### config.mk
export PLATFORM = asap7
export DESIGN_NAME = prog_counter_flat
export DESIGN_NICKNAME = d
export VERILOG_FILES = /design/src/rtl/timer_pkg.sv /design/src/rtl/prog_counter_if.sv /design/src/rtl/prog_counter_prescaler.sv /design/src/rtl/prog_counter.sv /design/src/flat_wrapper.sv
export SDC_FILE = /design/constraint.sdc
export NUM_CORES = 1
export LEC_CHECK = 0
export BUFFER_PORTS_ARGS = -buffer_cell BUFx2_ASAP7_75t_R
export CORE_UTILIZATION = 30
export CORNER = WC
export CTS_CLUSTER_DIAMETER = 25
export CTS_CLUSTER_SIZE = 40
export DETAILED_ROUTE_END_ITERATION = 12
export PLACE_DENSITY = 0.52
export SYNTH_ARGS = -nofsm -noshare
export SYNTH_HDL_FRONTEND = slang
export SYNTH_SLANG_ARGS = --single-unit
### constraint.sdc
# times in ps, capacitances in fF
create_clock -name clk -period 740 [get_ports clk]
set_input_delay 185 -clock clk [delete_from_list [all_inputs] [get_ports clk]]
set_output_delay 185 -clock clk [all_outputs]
set_load 1 [all_outputs]
### src/rtl/timer_pkg.sv
// Shared constants for the programmable timer/counter blocks.
package timer_pkg;

  localparam logic DIR_UP    = 1'b1;
  localparam logic DIR_DOWN  = 1'b0;
  localparam logic MODE_WRAP = 1'b0;
  localparam logic MODE_SAT  = 1'b1;

  localparam int DEF_WIDTH      = 8;
  localparam int DEF_PRESCALE_W = 4;
  localparam int DEF_RESET_VAL  = 0;

endpackage

### src/rtl/prog_counter_if.sv
// Control/status bundle of the programmable counter; master drives controls, slave is the counter.
interface prog_counter_if #(
  parameter int WIDTH      = 8,
  parameter int PRESCALE_W = 4
);
  logic                  en;
  logic                  up_dn;
  logic                  load;
  logic [WIDTH-1:0]      load_val;
  logic [WIDTH-1:0]      modulo;
  logic                  sat_mode;
  logic [PRESCALE_W-1:0] prescale;
  logic                  clr_ovf;
  logic [WIDTH-1:0]      cnt;
  logic                  tc;
  logic                  ovf;

  modport master (
    output en, up_dn, load, load_val, modulo, sat_mode, prescale, clr_ovf,
    input  cnt, tc, ovf
  );

  modport slave (
    input  en, up_dn, load, load_val, modulo, sat_mode, prescale, clr_ovf,
    output cnt, tc, ovf
  );
endinterface

### src/rtl/prog_counter_prescaler.sv
// Clock-enable divider: emits one tick every prescale+1 enabled cycles.
module prog_counter_prescaler #(
  parameter int PRESCALE_W = 4
) (
  input  logic                  clk,
  input  logic                  reset,
  input  logic                  en,
  input  logic                  clear,
  input  logic [PRESCALE_W-1:0] prescale,
  output logic                  tick
);

  logic [PRESCALE_W-1:0] pre_cnt_reg;
  logic [PRESCALE_W-1:0] pre_cnt_next;

  // >= compare so that shrinking prescale below pre_cnt ticks right away
  assign tick = en & (pre_cnt_reg >= prescale);

  always_comb begin
    pre_cnt_next = pre_cnt_reg;
    if (clear) begin
      pre_cnt_next = '0;
    end else if (en) begin
      pre_cnt_next = tick ? '0 : pre_cnt_reg + 1'b1;
    end
  end

  always_ff @(posedge clk) begin
    if (reset) begin
      pre_cnt_reg <= '0;
    end else begin
      pre_cnt_reg <= pre_cnt_next;
    end
  end

endmodule

### src/rtl/prog_counter.sv
// Programmable up/down counter with prescaler, load, modulo bound, wrap/saturate,
// terminal-count pulse and sticky overflow flag.
module prog_counter
  import timer_pkg::*;
#(
  parameter int WIDTH      = DEF_WIDTH,
  parameter int PRESCALE_W = DEF_PRESCALE_W,
  parameter int RESET_VAL  = DEF_RESET_VAL
) (
  input logic           clk,
  input logic           reset,
  prog_counter_if.slave bus
);

  logic             tick;
  logic             boundary;
  logic [WIDTH-1:0] cnt_reg;
  logic [WIDTH-1:0] cnt_next;
  logic             tc_reg;
  logic             tc_next;
  logic             ovf_reg;
  logic             ovf_next;

  prog_counter_prescaler #(
    .PRESCALE_W (PRESCALE_W)
  ) u_prescaler (
    .clk      (clk),
    .reset    (reset),
    .en       (bus.en),
    .clear    (bus.load),
    .prescale (bus.prescale),
    .tick     (tick)
  );

  always_comb begin
    cnt_next = cnt_reg;
    boundary = 1'b0;
    if (bus.load) begin
      cnt_next = (bus.load_val > bus.modulo) ? bus.modulo : bus.load_val;
    end else if (tick) begin
      if (bus.up_dn == DIR_UP) begin
        if (cnt_reg < bus.modulo) begin
          cnt_next = cnt_reg + 1'b1;
        end else begin
          boundary = 1'b1;
          cnt_next = (bus.sat_mode == MODE_SAT) ? bus.modulo : '0;
        end
      end else begin
        // A run-time modulo reduction pulls the count back into range silently
        if (cnt_reg > bus.modulo) begin
          cnt_next = bus.modulo;
        end else if (cnt_reg != '0) begin
          cnt_next = cnt_reg - 1'b1;
        end else begin
          boundary = 1'b1;
          cnt_next = (bus.sat_mode == MODE_SAT) ? '0 : bus.modulo;
        end
      end
    end
    tc_next  = boundary;
    ovf_next = boundary | (ovf_reg & ~bus.clr_ovf);
  end

  always_ff @(posedge clk) begin
    if (reset) begin
      cnt_reg <= WIDTH'(RESET_VAL);
      tc_reg  <= 1'b0;
      ovf_reg <= 1'b0;
    end else begin
      cnt_reg <= cnt_next;
      tc_reg  <= tc_next;
      ovf_reg <= ovf_next;
    end
  end

  assign bus.cnt = cnt_reg;
  assign bus.tc  = tc_reg;
  assign bus.ovf = ovf_reg;

endmodule

### src/flat_wrapper.sv
// flat-port wrapper written by rule: the top's interface ports become plain ports
module prog_counter_flat import timer_pkg::*;
#(
  parameter int WIDTH      = DEF_WIDTH,
  parameter int PRESCALE_W = DEF_PRESCALE_W,
  parameter int RESET_VAL  = DEF_RESET_VAL
)
  (clk, reset, bus_en, bus_up_dn, bus_load, bus_load_val, bus_modulo, bus_sat_mode, bus_prescale, bus_clr_ovf, bus_cnt, bus_tc, bus_ovf);
  prog_counter_if #(.WIDTH(WIDTH), .PRESCALE_W(PRESCALE_W)) bus_i ();
  input logic clk;
  input logic reset;
  input wire logic [$bits(bus_i.en)-1:0] bus_en;
  input wire logic [$bits(bus_i.up_dn)-1:0] bus_up_dn;
  input wire logic [$bits(bus_i.load)-1:0] bus_load;
  input wire logic [$bits(bus_i.load_val)-1:0] bus_load_val;
  input wire logic [$bits(bus_i.modulo)-1:0] bus_modulo;
  input wire logic [$bits(bus_i.sat_mode)-1:0] bus_sat_mode;
  input wire logic [$bits(bus_i.prescale)-1:0] bus_prescale;
  input wire logic [$bits(bus_i.clr_ovf)-1:0] bus_clr_ovf;
  output wire logic [$bits(bus_i.cnt)-1:0] bus_cnt;
  output wire logic [$bits(bus_i.tc)-1:0] bus_tc;
  output wire logic [$bits(bus_i.ovf)-1:0] bus_ovf;
  assign bus_i.en = bus_en;
  assign bus_i.up_dn = bus_up_dn;
  assign bus_i.load = bus_load;
  assign bus_i.load_val = bus_load_val;
  assign bus_i.modulo = bus_modulo;
  assign bus_i.sat_mode = bus_sat_mode;
  assign bus_i.prescale = bus_prescale;
  assign bus_i.clr_ovf = bus_clr_ovf;
  assign bus_cnt = bus_i.cnt;
  assign bus_tc = bus_i.tc;
  assign bus_ovf = bus_i.ovf;
  prog_counter #(.WIDTH(WIDTH), .PRESCALE_W(PRESCALE_W), .RESET_VAL(RESET_VAL)) u_core (.clk(clk), .reset(reset), .bus(bus_i));
endmodule
==> impl_metrics.tcl, run 1 <==
set metrics [dict create \
    power_density_mw_per_mm2 2080 \
    fin_skew_ps 4.78 \
    min_period_over_period_pct 77.9 \
    cts.clk_slew.worst_paths_ps 45 \
    core_um2 95.0 \
    design_area_um2 32.7 \
    dr_wl_m3_um 327 \
    seq_area_um2 4.08 \
    async_flop_share_pct 0 \
    place_ws_ps 93.5 \
    combPwrFrac_pct 51.8 \
    largest_reg_flops 8 \
    yosysSeqAreaShare_pct 14.1 \
    placed_area_um2 32.4 \
    root_buffer "BUFx2" \
    required_ps 803 \
    synth_area_per_cell_um2 0.115 \
    start_util_pct 30.5 \
    status "finished clean" \
    intPower_mw 0.0419 \
    antenna_cells 0 \
    die_y_um 11.8 \
    cts_resized 0 \
    drv_cap 0 \
    postCtsSetupBuffers 0 \
    wl_um 712 \
    syn_inst 252 \
    post-route-min-period_ps 577 \
    synth_top_cell_by_area "DFFHQNx1" \
    drtAntennaViolNets 0 \
    yosys.cell_count.top_type "INVx1" \
    yosys_warnings 1 \
    power.switching_mw 0.0259 \
    drt_iter0_drc 57 \
    synth_area_leaders "DFFHQNx1 14%, XNOR2x2 8.9%, AO21x1 6.0%" \
    cts_max_path_buffers 2 \
    cts_tree "done" \
    drcViolationCount 0 \
    startpoint_type "input port" \
    final.setup.worst_slack_ps 163 \
    fin_nets 307 \
    slew_headroom_pct 56.2 \
    crit_fanout 9 \
    worstHoldPathType "register to register" \
    cp.arrival_ps 640 \
    crit_type "input port to register" \
    finalHoldViolations 0 \
    fin_tns_setup_ps 0 \
    ys_ff_latch 14 \
    grt_start_max_net_pins 14 \
    cts_made_buffers 3 \
    routabilityCongestion 0.567 \
    worstMarginPinSlew_ps 140 \
    synth_ff_type "DFFHQNx1" \
    syn_nets 279 \
    vias 2476 \
    track_usage_pct 6.26 \
    finalNonFillerCells 351 \
    grt_pass1_vias 2294 \
    fp.dieW_um 11.8 \
    dp.cells 347 \
    p_clk_share_pct 17.0 \
    cp-end-kind "register" \
    switching_share_pct 38.0 \
    dr.pass1.iters 4 \
    htree_levels 1 \
    synth_top_area_share_pct 14.1 \
    dp_hpwl_um 571 \
    syn_area_um2 29.0 \
    p_seq_share_pct 31.3 \
    multi_input_comb_area_um2 22.3 \
    p_leak_nw 364 \
    vias_per_cell 7.05 \
    synth_cell_types 35 \
    drive_above_1_share_pct 38.7 \
    rsz0062_at_grt "false" \
    io_buffers 36 \
    clock-sinks 14 \
    synth_commonest_cells "27 x INVx1, 20 x AO21x1, 18 x AND3x1" \
    grt_remaining_overflow 0 \
    dieArea_um2 140 \
    rows 36 \
    holdBufCountCts 0 \
    n_fill_cell 481 \
    io_pins 37 \
    setup_violations 0 \
    ir_drop_mv 0.461 \
    whs_ps 97.4 \
    clk_latency_ps 65 \
    wl_m4_um 78 \
    fin_util_pct 34.5 \
    routedWlPerCell_um 2.03 \
    syn_to_final_growth_pct 13.1 \
    drt-m2-wl_um 289 \
    grt_pass1_wl_mm 1.11 \
    power.total_mw 0.0681 \
    max_freq_mhz 1730 \
    slew_violations 0 \
]
## layer usage
metal	vias to the layer above	GRT usage (%)	share of wire (%)
M1	977	-	-
M2	1343	14.8	41
M3	138	12.2	46
M4	18	2.12	11
M5	0	1.36	2.4
M6	0	0	0
M7	-	0	0
## layout make-up
class,instances,share of cell area (%)
repair buffers,38,8.46
multi-input cells,196,68.0
flip-flops and latches,14,12.5
well taps,72,6.41
clock buffers,4,1.02
inverters,27,3.61
## kinds of logic after synthesis
| group | Yosys count | share of synthesized area, % |
|---|---|---|
| DFF | 14 | 14.1 |
| xor gates and xnor gates | 18 | 9.97 |
| buffers and inverters | 42 | 8.96 |
| AOI/OAI and AO/OA | 90 | 38.8 |
| and+or+nand+nor | 88 | 28.1 |
## final timing paths
kind                     start           endpoint  slack, ps  cells after the start
max              bus_modulo[7]  u_core.bus.cnt[0]        163                      8
min             u_core.bus.ovf     u_core.bus.ovf         97                      2
max reg2reg  u_core.bus.cnt[7]  u_core.bus.cnt[0]        181                      7
min reg2reg     u_core.bus.ovf     u_core.bus.ovf         97                      2
## placed cells by master (no fill, tap or decap), types with 2 or more instances in the layout
| cell type | n |
|---|---|
| XNOR2x2 | 16 |
| OA211x2 | 14 |
| OR2x2 | 9 |
| AO221x1 | 6 |
| NAND3x1 | 2 |
| INVx1 | 27 |
| OR4x1 | 7 |
| OA22x2 | 2 |
| OA21x2 | 9 |
| AOI211x1 | 5 |
| AND2x2 | 10 |
| NAND2x1 | 16 |
| OR5x1 | 2 |
| OR3x1 | 10 |
| AOI21x1 | 6 |
| AO211x2 | 2 |
| AND3x1 | 18 |
| AOI221x1 | 3 |
| AND4x1 | 5 |
| OAI21x1 | 8 |
| AO21x1 | 20 |
| AOI22x1 | 3 |
| AO22x1 | 6 |
| BUFx2 | 41 |
| XOR2x2 | 2 |
| DFFHQNx1 | 14 |
| NOR2x1 | 8 |
| OAI22x1 | 3 |
## critical path: stages
cell and delay, ps:
BUFx2 44, AO22x1 48, OR4x1 71, OR5x1 78, OA21x2 55, OR2x2 48
AO221x1 43, AO222x2 63
## power groups by stage
stage,clock [mW],combinational (mW),sequential (mW)
5_1_grt,0.0121,0.0368,0.0214
3_3_place_gp,0,0.0351,0.0220
2_1_floorplan,0,0.0308,0.0204
4_1_cts,0.0115,0.0351,0.0213
6_report,0.0116,0.0352,0.0213
3_5_place_dp,0,0.0350,0.0220
Power figures use the tool's default switching activity.
==> run 2, diff against run 1 <==
==> constraint.sdc (replaced) <==
# times in ps, capacitances in fF
create_clock -name clk -period 550 [get_ports clk]
set_input_delay 137.5 -clock clk [delete_from_list [all_inputs] [get_ports clk]]
set_output_delay 137.5 -clock clk [all_outputs]
set_load 1 [all_outputs]
==> impl_metrics.tcl, run 2 (synthesis gave the netlist of run 1 again) <==
set metrics [dict create \
    syn_to_final_growth_pct 23.6 \
    fp.dieW_um 11.8 \
    power.total_mw 0.0976 \
    holdCritStartpoint "u_core.bus.ovf" \
    clk_latency_ps 68 \
    cp_cell_sequence "BUFx2 > AND3x1 > AND3x1 > AND3x1 > AND3x1 > OR2x2 > BUFx2 > AOI221x1 > OAI22x1" \
    start_util_pct 30.5 \
    cp.arrival_ps 558 \
    antenna_cells 0 \
    post-route-min-period_ps 516 \
    cpMostUsedCell "AND3x1" \
    cp-end-kind "register" \
    fin_skew_ps 7.72 \
    cts_tree "done" \
    startpoint_type "register" \
    seq_area_um2 4.08 \
    cts_max_path_buffers 2 \
    cp_top_family "simple AND/OR/NAND/NOR gates" \
    fin_util_pct 37.7 \
    min_to "u_core.bus.ovf" \
    reg2reg_depth 9 \
    postCtsSetupBuffers 0 \
    power_density_mw_per_mm2 2730 \
    grt_remaining_overflow 0 \
    grt_pass1_vias 2447 \
    dr.pass1.iters 4 \
    status "finished clean" \
    htree_levels 1 \
    wl_um 761 \
    io_buffers 36 \
    whs_ps 97.1 \
    layout_common_cells "77 x BUFx2, 27 x INVx1, 20 x AO21x1" \
    crit_fanout 5 \
    worst_path_max_delay_cell "DFFHQNx1" \
    drt_iter0_drc 40 \
    drcViolationCount 0 \
    dp_hpwl_um 628 \
    cts_resized 0 \
    drt-m2-wl_um 319 \
    final.setup.worst_slack_ps 34.3 \
    slew_headroom_pct 62.9 \
    grt_pass1_wl_mm 1.20 \
    r2r-start "u_core.bus.cnt[1]" \
    design_area_um2 35.8 \
    required_ps 592 \
    drtAntennaViolNets 0 \
    root_buffer "BUFx2" \
    min_period_over_period_pct 93.8 \
    die_y_um 11.8 \
    n_fill_cell 514 \
    top_layer_used "M5" \
    worstMarginPinSlew_ps 119 \
    cp_num_buf_inv 2 \
    clock-sinks 14 \
    cpPeakStageDelay_ps 102 \
    fin_nets 347 \
    timing.rr.end "u_core.bus.cnt[2]" \
    rows 36 \
    crit_type "register to register" \
    wl_m4_um 72 \
    holdBufCountCts 0 \
    drv_cap 0 \
    max_freq_mhz 1940 \
    finalHoldViolations 0 \
    p_leak_nw 420 \
    holdPathStages 2 \
    reg2reg_slack_ps 34 \
    ir_drop_mv 0.977 \
    rsz0062_at_grt "false" \
    drive_above_1_share_pct 46.4 \
    grt_start_max_net_pins 14 \
    final_common_cell "BUFx2" \
    core_um2 95.0 \
    vias 2666 \
    placed_area_um2 35.4 \
    dr_wl_m3_um 353 \
    dp.cells 387 \
    routabilityCongestion 0.585 \
    cts.clk_slew.worst_paths_ps 49 \
    crit_cells 9 \
    routedWlPerCell_um 1.95 \
    slew_violations 0 \
    track_usage_pct 6.79 \
    setup_violations 0 \
    place_ws_ps -21.0 \
    finalNonFillerCells 391 \
    multi_input_comb_area_um2 22.3 \
    dieArea_um2 140 \
    largest_reg_flops 8 \
    vias_per_cell 6.82 \
    io_pins 37 \
    worstHoldPathType "register to register" \
    fin_tns_setup_ps 0 \
    cts_made_buffers 3 \
]
-- run 2: final cells by class --
type	instances	area share [%]
flip-flops and latches	14	11.4
clock buffers	4	0.937
well taps	72	5.87
repair buffers	78	16.2
inverters	27	3.30
multi-input cells	196	62.3
-- run 2: layer usage --
metal | vias up | track usage, %
M6 | 0 | 0
M2 | 1456 | 16.8
M1 | 1057 | -
M3 | 138 | 13.1
M5 | 0 | 1.17
M7 | - | 0
M4 | 15 | 1.89
-- run 2: worst max path at each step --
| stage | startpoint | to | slack, ps |
|---|---|---|---|
| 2_1_floorplan | bus_modulo[7] | u_core.bus.cnt[0] | -17 |
| 3_3_place_gp | bus_modulo[6] | u_core.bus.cnt[6] | -18 |
| 3_5_place_dp | bus_modulo[6] | u_core.bus.cnt[3] | -21 |
| 4_1_cts | u_core.bus.cnt[1] | u_core.bus.cnt[2] | 35 |
| 5_1_grt | u_core.bus.cnt[1] | u_core.bus.cnt[2] | 14 |
| 6_report | u_core.bus.cnt[1] | u_core.bus.cnt[2] | 34 |
-- run 2: report_power, final --
group,internal [mW],total [mW],switching (mW)
clock network,0.00695,0.0159,0.00890
logic,0.0282,0.0548,0.0262
registers,0.0254,0.0270,0.00153
-- run 2: tightest hold or removal path: cells and delay by family (launching register included) --
| family | cells | cell delay, ps |
|---|---|---|
| flops | 1 | 77 |
| buf+inv | 1 | 15 |
| compound gates | 1 | 31 |
